===== src/rtl/id_ex_hazard_stage.sv =====
// ID/EX pipeline register with load-use hazard detection, stall generation and bubble insertion.
// Optional stall-cycle counter enabled by defining ID_EX_STALL_COUNTER_EN.
module id_ex_hazard_stage #(
  parameter int unsigned DATA_WIDTH = 32,
  parameter int unsigned CTRL_WIDTH = 16
) (
  input  logic                  Clk,
  input  logic                  Reset,
  input  logic [DATA_WIDTH-1:0] ID_Instruction,
  input  logic [DATA_WIDTH-1:0] ID_ReadData1,
  input  logic [DATA_WIDTH-1:0] ID_ReadData2,
  input  logic [DATA_WIDTH-1:0] ID_Immediate,
  input  logic [DATA_WIDTH-1:0] ID_PCPlus4,
  input  logic [DATA_WIDTH-1:0] ID_RegisterDestination,
  input  logic                  ID_RegWrite,
  input  logic                  ID_MemRead,
  input  logic                  ID_MemWrite,
  input  logic [CTRL_WIDTH-1:0] ID_Control,
  input  logic                  BranchFlush,
  output logic [DATA_WIDTH-1:0] EX_Instruction,
  output logic [DATA_WIDTH-1:0] EX_ReadData1,
  output logic [DATA_WIDTH-1:0] EX_ReadData2,
  output logic [DATA_WIDTH-1:0] EX_Immediate,
  output logic [DATA_WIDTH-1:0] EX_PCPlus4,
  output logic [DATA_WIDTH-1:0] EX_RegisterDestination,
  output logic                  EX_RegWrite,
  output logic                  EX_MemRead,
  output logic                  EX_MemWrite,
  output logic [CTRL_WIDTH-1:0] EX_Control,
  output logic                  EX_Valid,
  output logic                  Stall,
  output logic [31:0]           StallCount
);

  localparam int unsigned REG_W = 5;
  localparam int unsigned OP_W  = 6;
  localparam int unsigned CNT_W = 32;

  localparam logic [OP_W-1:0] OP_RTYPE = 6'b000000;
  localparam logic [OP_W-1:0] OP_BEQ   = 6'b000100;
  localparam logic [OP_W-1:0] OP_BNE   = 6'b000101;
  localparam logic [OP_W-1:0] OP_SW    = 6'b101011;
  localparam logic [OP_W-1:0] OP_SB    = 6'b101000;
  localparam logic [OP_W-1:0] OP_SH    = 6'b101001;

  logic [OP_W-1:0]  opcode;
  logic [REG_W-1:0] rs;
  logic [REG_W-1:0] rt;
  logic             rt_is_src;
  logic             dest_match;
  logic             load_use;

  // Hazard detection: a valid load in EX whose nonzero destination feeds an ID source
  always_comb begin
    opcode    = ID_Instruction[31:26];
    rs        = ID_Instruction[25:21];
    rt        = ID_Instruction[20:16];
    rt_is_src = 1'b0;
    case (opcode)
      OP_RTYPE, OP_BEQ, OP_BNE, OP_SW, OP_SB, OP_SH: rt_is_src = 1'b1;
      default:                                       rt_is_src = 1'b0;
    endcase
    dest_match = (EX_RegisterDestination == DATA_WIDTH'(rs)) ||
                 (rt_is_src && (EX_RegisterDestination == DATA_WIDTH'(rt)));
    load_use   = EX_MemRead && EX_Valid && (EX_RegisterDestination != '0) && dest_match;
    Stall      = load_use && !BranchFlush;
  end

  // Pipeline register; reset, flush and load-use all produce an all-zero bubble
  always_ff @(posedge Clk) begin
    if (!Reset || BranchFlush || load_use) begin
      EX_Instruction         <= '0;
      EX_ReadData1           <= '0;
      EX_ReadData2           <= '0;
      EX_Immediate           <= '0;
      EX_PCPlus4             <= '0;
      EX_RegisterDestination <= '0;
      EX_RegWrite            <= 1'b0;
      EX_MemRead             <= 1'b0;
      EX_MemWrite            <= 1'b0;
      EX_Control             <= '0;
      EX_Valid               <= 1'b0;
    end else begin
      EX_Instruction         <= ID_Instruction;
      EX_ReadData1           <= ID_ReadData1;
      EX_ReadData2           <= ID_ReadData2;
      EX_Immediate           <= ID_Immediate;
      EX_PCPlus4             <= ID_PCPlus4;
      EX_RegisterDestination <= ID_RegisterDestination;
      EX_RegWrite            <= ID_RegWrite;
      EX_MemRead             <= ID_MemRead;
      EX_MemWrite            <= ID_MemWrite;
      EX_Control             <= ID_Control;
      EX_Valid               <= 1'b1;
    end
  end

`ifdef ID_EX_STALL_COUNTER_EN
  logic [CNT_W-1:0] stall_count_q;

  // Saturating count of stall cycles
  always_ff @(posedge Clk) begin
    if (!Reset) begin
      stall_count_q <= '0;
    end else if (Stall && (stall_count_q != '1)) begin
      stall_count_q <= stall_count_q + CNT_W'(1);
    end
  end

  assign StallCount = stall_count_q;
`else
  assign StallCount = '0;
`endif

endmodule


===== config.mk =====
export PLATFORM = asap7
export DESIGN_NAME = id_ex_hazard_stage
export DESIGN_NICKNAME = d
export VERILOG_FILES = /design/src/rtl/id_ex_hazard_stage.sv
export SDC_FILE = /design/constraint.sdc
export NUM_CORES = 1
export LEC_CHECK = 0
export ABC_CLOCK_PERIOD_IN_PS = 340
export BUFFER_PORTS_ARGS = -buffer_cell BUFx4_ASAP7_75t_R
export CELL_PAD_IN_SITES_DETAIL_PLACEMENT = 0
export CELL_PAD_IN_SITES_GLOBAL_PLACEMENT = 1
export CORE_ASPECT_RATIO = 1.5
export CORE_MARGIN = 1
export CORE_UTILIZATION = 35
export CORNER = TC
export DETAILED_ROUTE_END_ITERATION = 16
export GPL_TIMING_DRIVEN = 0
export PLACE_DENSITY = 0.89
export SYNTH_ARGS = -nofsm -noshare
export SYNTH_HDL_FRONTEND = slang
export SYNTH_SLANG_ARGS = --single-unit

===== constraint.sdc =====
# times in ps, capacitances in fF
create_clock -name Clk -period 340 [get_ports Clk]
set_input_delay 17 -clock Clk [delete_from_list [all_inputs] [get_ports Clk]]
set_output_delay 17 -clock Clk [all_outputs]
set_load 5 [all_outputs]

==> impl_results.md, run 1 <==
* DR vias at 12223
* Dpl cell area at approximately 180 µm²
* Final ANT Viol Nets at 0
* Initial Utilization at a little over a third
* Setup CP Type: flop to output port
* Crit-path max cell delay at ~59 ps
* Total GRT Usage at under 10%
* Antenna cell count at 0
* Clock Skews at ~6.8 ps
* Worst Path Max Fanout at 2
* Routing usage on M3 at about a fifth
* Achievable Freq at between 2000 and 3000 MHz
* # DRC at 0
* Chip Width at between 15 and 20 µm
* Die height at between 20 and 30 µm
* Post-Route Utilization at 62.8%
* Top cells by area, synth: DFFHQNx1, AOI21x1, NAND2x1
* Crit path buffers/inverters at 3
* Distinct cell type count after synthesis at 19
* Max clock buf depth at 3
* Rel. slew slack at around three quarters
* DR iter-0 viols at approximately 130
* Post-route cell area at about 230 µm²
* RSZ-0062 raised after global routing: yes
* Setup tns final at -661 ps
* Mapped Area at 130 µm²
* Hold crit path type: input port to flop
* Final Setup Violations at 120
* Worst Path Arrival at 371 ps
* Failing checks: negative setup slack
* M4 Usage GRT at slightly below 6%
* CP cell instances: AND4x1 > AND5x1 > AND5x1 > AND4x1 > BUFx6f > BUFx12f > AND3x1 > BUFx6f
* Final net count at about 2300
* DP Wirelength at around 2800 µm
* Final hold violations at 0
* H-tree depth at 1
* Power per cell area at 7620 nW/µm²
* FILL cells at 1530
* Routed length per instance at 1.89 µm
* Num CTS Buffers at 13
* Area Overhead vs Synth at 78.0%
* Synthesized flop and latch total at 212
* Clk sinks at about 210
* CTS Root Cell: BUFx8
* DR pass1 iterations at 4
* Die ar. at between 400 and 500 µm²
* CTS tree: done
* Status: complete, but fails checks
* CP endpoint kind: output port
* IO Pins at approximately 460
* Peak VDD IR at about 5.2 mV
* LEAKAGE at around 0.24 µW
* Post-synth top area share at between 40% and 50%
* DRT Wirelength at approximately 4200 µm
* Vias in the first global route at roughly 11000
* Max-cap violations at 0
* Worst Setup Start Kind: flop
* First-pass GRT wire length at 5590 µm
* Crit path required time at 323 ps
* Final period util at 114%
* CP max-delay cell: DFFHQNx1
* Pin count of the biggest net entering global routing at 26
* Syn avg cell area at between 0.1 and 0.15 µm²
* Latest clock arrival within the worst-skew pair at approximately 80 ps
* FP Rows at 87
* RePlAce Congestion at around 0.58
* Synthesis Warnings at 1
* Sequential Area at 61.8 µm²
* Gate Count Post-Synth at approximately 1000
* Core ar. at approximately 370 µm²
* Port Buffer Count at 426
* Minimum clock period after layout at ~390 ps
* Slack of the critical path at -48.1 ps
* Post-synthesis sequential area ratio at 47.6%
* Global route hottest layer: M3
* Area of the multi-input gates at about 47 µm²
* Final Max Slew Viols at 0
* Share of layout cells above drive strength 1 at a little under three fifths
* Crit-path leading delay family: simple AND/OR/NAND/NOR gates
* Clk pin slew, worst setup/hold paths at around 19 ps
* Cell taking the most area after synthesis: DFFHQNx1
* Final hold slack at between 0.8 and 0.9 ps
* Tightest Pin Transition at roughly 74 ps
* Grt ovf at 0
* M2 global-route usage at approximately 18%
* Drt via density at around 5.4
==> metal layers <==
| metal | wire length [µm] | up-vias | part of all wire (%) |
|---|---|---|---|
| M1 | - | 5016 | - |
| M2 | 1360 | 6161 | 32 |
| M3 | 2170 | 816 | 51 |
| M4 | 499 | 230 | 12 |
| M5 | 218 | 0 | 5.1 |
| M6 | 0 | 0 | 0 |
| M7 | 0 | - | 0 |
==> where the power goes <==
part / leakage, µW / switching (µW) / internal, µW / total [µW]
Combinational: 0.189 / 193 / 220 / 413
Clock: 0.00790 / 269 / 304 / 573
Sequential: 0.0475 / 10.3 / 765 / 776
==> flip-flops by register name, summed over array words and instances (netlist names) <==
| signal | count |
|---|---|
| EX_Control | 16 |
| EX_Immediate | 32 |
| EX_Instruction | 32 |
| EX_MemRead | 1 |
| EX_MemWrite | 1 |
| EX_PCPlus4 | 32 |
| EX_ReadData1 | 32 |
| EX_ReadData2 | 32 |
| EX_RegWrite | 1 |
| EX_RegisterDestination | 32 |
| EX_Valid | 1 |
==> worst min-delay path: cells and delay by family <==
| kind | cells | cell delay [ps] |
|---|---|---|
| and+or+nand+nor | 1 | 12 |
| buffers and inverters | 3 | 57 |
| AOI/OAI and AO/OA | 1 | 9 |
==> placed cells by master (no fill, tap or decap), types with 10 or more instances in the layout <==
cell type	count
BUFx2	642
BUFx4	425
INVx1	217
AOI21x1	213
NAND2x1	213
DFFHQNx1	212
TIELOx1	32
BUFx12f	25
BUFx3	25
BUFx6f	13
BUFx16f	10
==> area by class of cell <==
| class | instances | share of cell area [%] |
|---|---|---|
| inverters | 217 | 4.11 |
| repair buffers | 1034 | 39.2 |
| tie cells | 32 | 0.605 |
| clock buffers | 18 | 2.08 |
| flip-flops and latches | 212 | 26.7 |
| well taps | 174 | 2.19 |
| clock inverters | 3 | 0.227 |
| multi-input cells | 455 | 20.3 |
| plain buffers | 98 | 4.54 |
==> through the flow <==
stage               setup slack, ps  std cells  power (µW)
detailed placement             1.11       1619        1100
CTS                           -52.5       1974        1710
global placement              0.898       1619        1100
floorplan                      37.1       1019         960
finish                        -48.1       2243        1760
global route                  -59.8       2243        1800
==> synth_stat cells <==
| cell | n |
|---|---|
| AND3x1 | 1 |
| OAI21x1 | 1 |
| BUFx2 | 60 |
| DFFHQNx1 | 212 |
| AOI21x1 | 213 |
| TIELOx1 | 1 |
| BUFx6f | 1 |
| AND2x2 | 1 |
| XOR2x2 | 9 |
| NAND2x1 | 213 |
| INVx1 | 217 |
| AND4x1 | 6 |
| BUFx12f | 19 |
| AND5x1 | 5 |
| AO21x1 | 2 |
| BUFx3 | 23 |
| OA211x2 | 1 |
| OA21x2 | 2 |
| OR5x1 | 1 |
==> logic make-up after synthesis <==
| kind of cell | after synthesis | share of synthesized area (%) |
|---|---|---|
| compound gates | 219 | 19.6 |
| xor+xnor | 9 | 1.11 |
| buf+inv | 320 | 16.2 |
| flops | 212 | 47.6 |
| other cells | 1 | 0.0337 |
| simple gates | 227 | 15.5 |
==> final timing paths <==
check / startpoint / endpoint / slack [ps] / cells past startpoint
worst max-delay path: EX_RegisterDestination[30] / Stall / -48 / 8
worst min-delay path: ID_Immediate[0] / EX_Immediate[0] / 0.8 / 5
worst max register to register: EX_RegisterDestination[30] / EX_Immediate[24] / -15 / 11
worst min register to register: EX_RegisterDestination[2] / EX_Instruction[11] / 161 / 6
==> what timing repair did <==
action	4_1_cts	5_1_grt
cloned	0	6
setup buffers	4	16
resized for setup	4	51
endpoints found under the hold margin	212	103
hold buffers	330	252
endpoints found under the setup margin	1	132
pin swaps	4	0
Note: power is estimated with default switching activity, not from simulation.
==> run 2, diff against run 1 <==
- BUFFER_PORTS_ARGS: -buffer_cell BUFx4_ASAP7_75t_R -> -buffer_cell BUFx3_ASAP7_75t_R
- CORE_MARGIN: 1 -> 2
==> impl_results.md, run 2 (synthesis results as in run 1) <==
* Routed length per instance at 2.10 µm (+11%)
* IO Pins at 459 (unchanged)
* Peak VDD IR at 6.53 mV (+25%)
* Clock Power Share at 30.2% (-2.3 points)
* CP endpoint kind: output port
* Drt via density at 5.51 (+1.2%)
* Num CTS Buffers at 13 (unchanged)
* Die height at 27.6 µm (+7.8%)
* Failing checks: negative setup slack
* Worst Setup Start Kind: flop
* DRT Wirelength at 4840 µm (+14%)
* Setup tns final at -793 ps (-132 ps)
* Pin count of the biggest net entering global routing at 24 (-7.7%)
* Combinational group share of total power at 24.2% (+0.8 points)
* Crit-path max cell delay at 59 ps (about the same)
* Max-cap violations at 0 (unchanged)
* Hold crit path type: input port to flop
* Power per cell area at 7400 nW/µm² (-2.9%)
* Post-Route Utilization at 63.2% (+0.36 points)
* Die ar. at 544 µm² (+20%)
* Most common cell after layout, fill and taps aside: BUFx2
* Clk sinks at 212 (unchanged)
* Port Buffer Count at 426 (unchanged)
* Final hold slack at 1.56 ps (+0.751 ps)
* Worst Path Arrival at 375 ps (+4 ps)
* Clk pin slew, worst setup/hold paths at 21 ps (+2 ps)
* LEAKAGE at 0.244 µW (about the same)
* Achievable Freq at 2550 MHz (-0.97%)
* CTS Root Cell: BUFx8
* Final Setup Violations at 119 (-0.83%)
* # DRC at 0 (unchanged)
* Core ar. at 364 µm² (-1.1%)
* Slack of the critical path at -51.8 ps (-3.80 ps)
* FP Rows at 86 (-1.1%)
* Final hold violations at 0 (unchanged)
* Max clock buf depth at 3 (unchanged)
* Setup CP Type: flop to output port
* Rel. slew slack at 77.3% (+0.46 points)
* Most frequent cells in the layout: BUFx2, BUFx3, INVx1, AOI21x1, NAND2x1
* Placed Cells at 1617 (-0.12%)
* Area Overhead vs Synth at 76.9%
* Latest clock arrival within the worst-skew pair at 83 ps (+3 ps)
* Antenna cell count at 0 (unchanged)
* RePlAce Congestion at 0.580 (+0.78%)
* Vias in the first global route at 10932 (+1.4%)
* CP max-delay cell: DFFHQNx1
* Final Max Slew Viols at 0 (unchanged)
* Int Power at 1230 µW (-4.7%)
* Clock Skews at 8.36 ps (+1.56 ps)
* Crit path required time at 323 ps (about the same)
* Initial Utilization at 35.7% (+0.41 points)
* Grt ovf at 0 (unchanged)
* Total GRT Usage at 9.03% (-0.63 points)
* Tightest Pin Transition at 72.7 ps (-1.47 ps)
* Worst Path Max Fanout at 2 (unchanged)
* CP cell instances: AND4x1 > AND5x1 > AND5x1 > AND4x1 > BUFx6f > BUFx12f > AND3x1 > BUFx3
* Status: complete, but fails checks
* DR iter-0 viols at 195 (+49%)
* H-tree depth at 1 (unchanged)
* RSZ-0062 raised after global routing: yes
* Final cell count without fillers at 2305 (+2.8%)
* First-pass GRT wire length at 6190 µm (+11%)
* Final period util at 115% (+1.1 points)
* Minimum clock period after layout at 392 ps (+3.80 ps)
* Final ANT Viol Nets at 0 (unchanged)
* DR pass1 iterations at 4 (unchanged)
* Share of layout cells above drive strength 1 at 57.7% (+1.3 points)
* Switching share of power at 27.7% (+0.97 points)
* Chip Width at 19.7 µm (+11%)
* Seq pwr share at 45.6% (+1.6 points)
* NetSw at 472 µW (about the same)
* Final net count at 2343 (+2.9%)
* DP Wirelength at 3310 µm (+18%)
* DR vias at 12711 (+4.0%)
* CTS tree: done
[run 2: cell types whose count changed in the layout (fill, tap and decap cells not counted), moves of 2 or more]
cell	delta
BUFx10	-2
BUFx12f	+6
BUFx2	+65
BUFx3	+426
BUFx4	-425
BUFx6f	-4
[run 2: area by class of cell]
class	instances	area, µm²
plain buffers	100	11.0
clock buffers	16	4.04
clock inverters	3	0.569
fillers	1483	134
inverters	217	9.49
multi-input cells	455	47.0
flip-flops and latches	212	61.8
well taps	172	5.02
tie cells	32	1.40
repair buffers	1098	89.5
[run 2: repair_timing]
| item | CTS | global route |
|---|---|---|
| endpoints found under the hold margin | 212 | 107 |
| setup endpoints to repair | 1 | 131 |
| pin swaps | 4 | 0 |
| gates resized for setup | 2 | 52 |
| setup buffers | 4 | 14 |
| hold buffers | 331 | 315 |
| gates cloned | 0 | 8 |
[run 2: final timing paths]
| kind | cells after the start | endpoint | startpoint | slack [ps] |
|---|---|---|---|---|
| max | 8 | Stall | EX_RegisterDestination[30] | -52 |
| min reg2reg | 5 | EX_Instruction[28] | EX_RegisterDestination[2] | 172 |
| min | 6 | EX_PCPlus4[9] | ID_PCPlus4[9] | 2 |
| max reg2reg | 12 | EX_RegisterDestination[13] | EX_RegisterDestination[21] | -15 |
[run 2: power by group through the flow]
stage,Clock [µW],Combinational [µW],Sequential (µW)
2_1_floorplan,0,161,799
3_3_place_gp,0,286,800
3_5_place_dp,0,287,800
4_1_cts,516,348,778
5_1_grt,537,427,777
6_report,514,411,776
[run 2: worst max-delay path, delay by kind of cell, from the launching register on]
family / cells / cell delay, ps
buffers and inverters: 3 / 59
flip-flops: 1 / 59
AND/OR/NAND/NOR: 5 / 172
[run 2: metal layers]
layer,global-route usage [%],wire (µm),vias up
M7,0,0,-
M3,17.5,2310,917
M6,0,0,0
M1,-,-,5146
M4,7.07,740,227
M2,16.1,1520,6417
M5,3.93,261,4
[run 2: metrics by stage]
step	area (µm²)	setup slack [ps]	total power, µW
floorplan	131	37.1	960
global placement	174	4.08	1090
detailed placement	174	5.30	1090
CTS	203	-56.3	1640
global route	230	-63.6	1740
finish	230	-51.8	1700
==> run 3, diff against run 2 <==
- CORE_UTILIZATION: 35 -> 37
- PLACE_DENSITY: 0.89 -> 0.93
==> impl_results.md, run 3 (synthesis results as in run 1) <==
* Status: complete, but fails checks
* Failing checks: negative setup slack
* First-pass GRT wire length at 6190 µm (about the same)
* Hold path cells at 6 (unchanged)
* Die ar. at 520 µm² (-4.5%)
* Routed length per instance at 2.11 µm (+0.46%)
* Placed Cells at 1613 (-0.25%)
* DP Wirelength at 3290 µm (-0.77%)
* Critical path origin: EX_RegisterDestination[30]
* Worst Path Arrival at 368 ps (-7 ps)
* Num CTS Buffers at 12 (-1)
* Worst Setup Start Kind: flop
* Routing usage on M3 at 18.6% (+1.1 points)
* Peak VDD IR at 5.43 mV (-17%)
* Latest clock arrival within the worst-skew pair at 81 ps (-2 ps)
* Crit-path leading delay family: simple AND/OR/NAND/NOR gates
* IO Pins at 459 (unchanged)
* DR vias at 12636 (-0.59%)
* RSZ-0062 raised after global routing: yes
* Setup CP Type: flop to output port
* Achievable Freq at 2600 MHz (+1.8%)
* CP endpoint kind: output port
* Post-Route Utilization at 65.1% (+1.9 points)
* Final Setup Violations at 20 (-83%)
* Final ANT Viol Nets at 0 (unchanged)
* Total GRT Usage at 9.50% (+0.46 points)
* Minimum clock period after layout at 385 ps (-7.05 ps)
* Total number of cells along the worst setup path at 8 (unchanged)
* R2R cell count at 9 (-3)
* CP cell instances: AND4x1 > AND5x1 > AND5x1 > AND4x1 > BUFx6f > BUFx12f > AND3x1 > BUFx3
* FILL cells at 1405 (-5.3%)
* Share of layout cells above drive strength 1 at 57.1% (-0.52 points)
* DR iter-0 viols at 133 (-32%)
* Final Max Slew Viols at 0 (unchanged)
* Reg-to-reg endpoint: EX_ReadData1[6]
* Area Overhead vs Synth at 73.1%
* Combinational group share of total power at 24.2% (about the same)
* Pin count of the biggest net entering global routing at 26 (+8.3%)
* Clock Skews at 8.42 ps (+0.0540 ps)
* Chip Width at 19.3 µm (-2.2%)
* Drt via density at 5.55 (+0.72%)
* Tightest Pin Transition at 72.9 ps (+0.204 ps)
* Antenna cell count at 0 (unchanged)
* R2R Path Start: EX_RegisterDestination[21]
* Most common cell after layout, fill and taps aside: BUFx2
* Hold crit path type: input port to flop
* Seq pwr share at 45.7% (about the same)
* Clock Power Share at 30.1% (about the same)
* Initial Utilization at 37.6% (+1.9 points)
* Worst Path Max Fanout at 2 (unchanged)
* Final net count at 2317 (-1.1%)
* DRT Wirelength at 4800 µm (-0.85%)
* Crit-path max cell delay at 56 ps (-2 ps)
* Setup tns final at -62.4 ps (+731 ps)
* Power per cell area at 7550 nW/µm² (+1.9%)
* Die height at 26.9 µm (-2.3%)
* Final hold violations at 0 (unchanged)
* M2 global-route usage at 17.1% (+1.0 points)
* CTS Root Cell: BUFx8
* Crit path buffers/inverters at 3 (unchanged)
* Grt ovf at 0 (unchanged)
* Max clock buf depth at 3 (unchanged)
* # DRC at 0 (unchanged)
* DR pass1 iterations at 4 (unchanged)
* Global route hottest layer: M3
* Final cell count without fillers at 2275 (-1.3%)
* Critical path endpoint: Stall
* Port Buffer Count at 426 (unchanged)
* Slack of the critical path at -44.8 ps (+7.05 ps)
* FP Rows at 84 (-2.3%)
* Int Power at 1240 µW (+0.56%)
* LEAKAGE at 0.231 µW (-5.2%)
* Clk pin slew, worst setup/hold paths at 21 ps (about the same)
* Final period util at 113% (-2.1 points)
* Core ar. at 345 µm² (-5.0%)
* R2r setup slk at -3 ps (+12 ps)
* Clk sinks at 212 (unchanged)
* H-tree depth at 1 (unchanged)
* RePlAce Congestion at 0.568 (-2.1%)
* CTS tree: done
* Max-cap violations at 0 (unchanged)
* Vias in the first global route at 11109 (+1.6%)
* M4 Usage GRT at 7.13% (+0.058 points)
* Crit path required time at 323 ps (about the same)
* NetSw at 461 µW (-2.4%)
* CP max-delay cell: DFFHQNx1
* Rel. slew slack at 77.2% (about the same)
* Switching share of power at 27.1% (-0.60 points)
* Most frequent cells in the layout: BUFx2, BUFx3, INVx1, AOI21x1, NAND2x1
run 3: cell count changes in the layout (fill, tap and decap cells not counted):
cell | previous run | this run
BUFx12f | 31 | 19
BUFx4f | 3 | 2
CKINVDCx6p67 | 1 | 0
BUFx6f | 9 | 3
INVx8 | 1 | 0
BUFx3 | 451 | 454
BUFx2 | 707 | 699
INVx3 | 1 | 0
BUFx10 | 0 | 1
run 3: power by group through the flow:
stage,Sequential (µW),Clock (µW),Combinational (µW)
final,776,511,411
after global routing,775,531,426
after CTS,777,512,348
after detailed placement,800,0,288
after global placement,800,0,286
after floorplan,799,0,161
run 3: how the worst min path moves through the flow:
stage                        startpoint       endpoint  slack (ps)
after floorplan                   Reset       EX_Valid          21
after detailed placement          Reset       EX_Valid          41
after global routing        BranchFlush       EX_Valid       -0.01
final                       BranchFlush       EX_Valid           3
after CTS                 ID_Control[1]  EX_Control[1]         -45
after global placement            Reset       EX_Valid          40
run 3: area by class of cell:
class | instances | area [µm²] | share of cell area, %
buffer | 103 | 11.6 | 5.15
tie | 32 | 1.40 | 0.622
tap | 168 | 4.90 | 2.18
multi-input combinational | 455 | 47.0 | 20.9
timing repair buffer | 1070 | 84.4 | 37.5
clock buffer | 18 | 4.32 | 1.92
inverter | 217 | 9.49 | 4.22
sequential | 212 | 61.8 | 27.5
run 3: through the flow:
stage | setup WS (ps) | area (µm²) | total power [µW] | hold WS (ps)
5_1_grt | -57.4 | 225 | 1730 | -0.0147
3_3_place_gp | 11.8 | 173 | 1090 | 40.3
2_1_floorplan | 37.1 | 131 | 960 | 21.5
6_report | -44.8 | 225 | 1700 | 3.41
4_1_cts | -45.7 | 202 | 1640 | -45.2
3_5_place_dp | 12.5 | 173 | 1090 | 40.9
run 3: what timing repair did:
item | 4_1_cts | 5_1_grt
hold endpoints to repair | 212 | 103
setup buffers | 4 | 2
setup endpoints to repair | 1 | 74
gates resized for setup | 2 | 2
cloned | 0 | 1
hold buffers | 330 | 307
pin swaps | 4 | 1
run 3: tightest hold or removal path, cell delays in order:
cell	delay, ps
BUFx2	15
BUFx3	16
INVx1	11
NAND2x1	14
BUFx2	17
AOI21x1	7
run 3: per-layer routing:
metal / up-vias / wire length, µm
M1: 5094 / -
M3: 913 / 2310
M4: 213 / 732
M2: 6414 / 1510
M6: 0 / 0
M7: - / 0
M5: 2 / 248
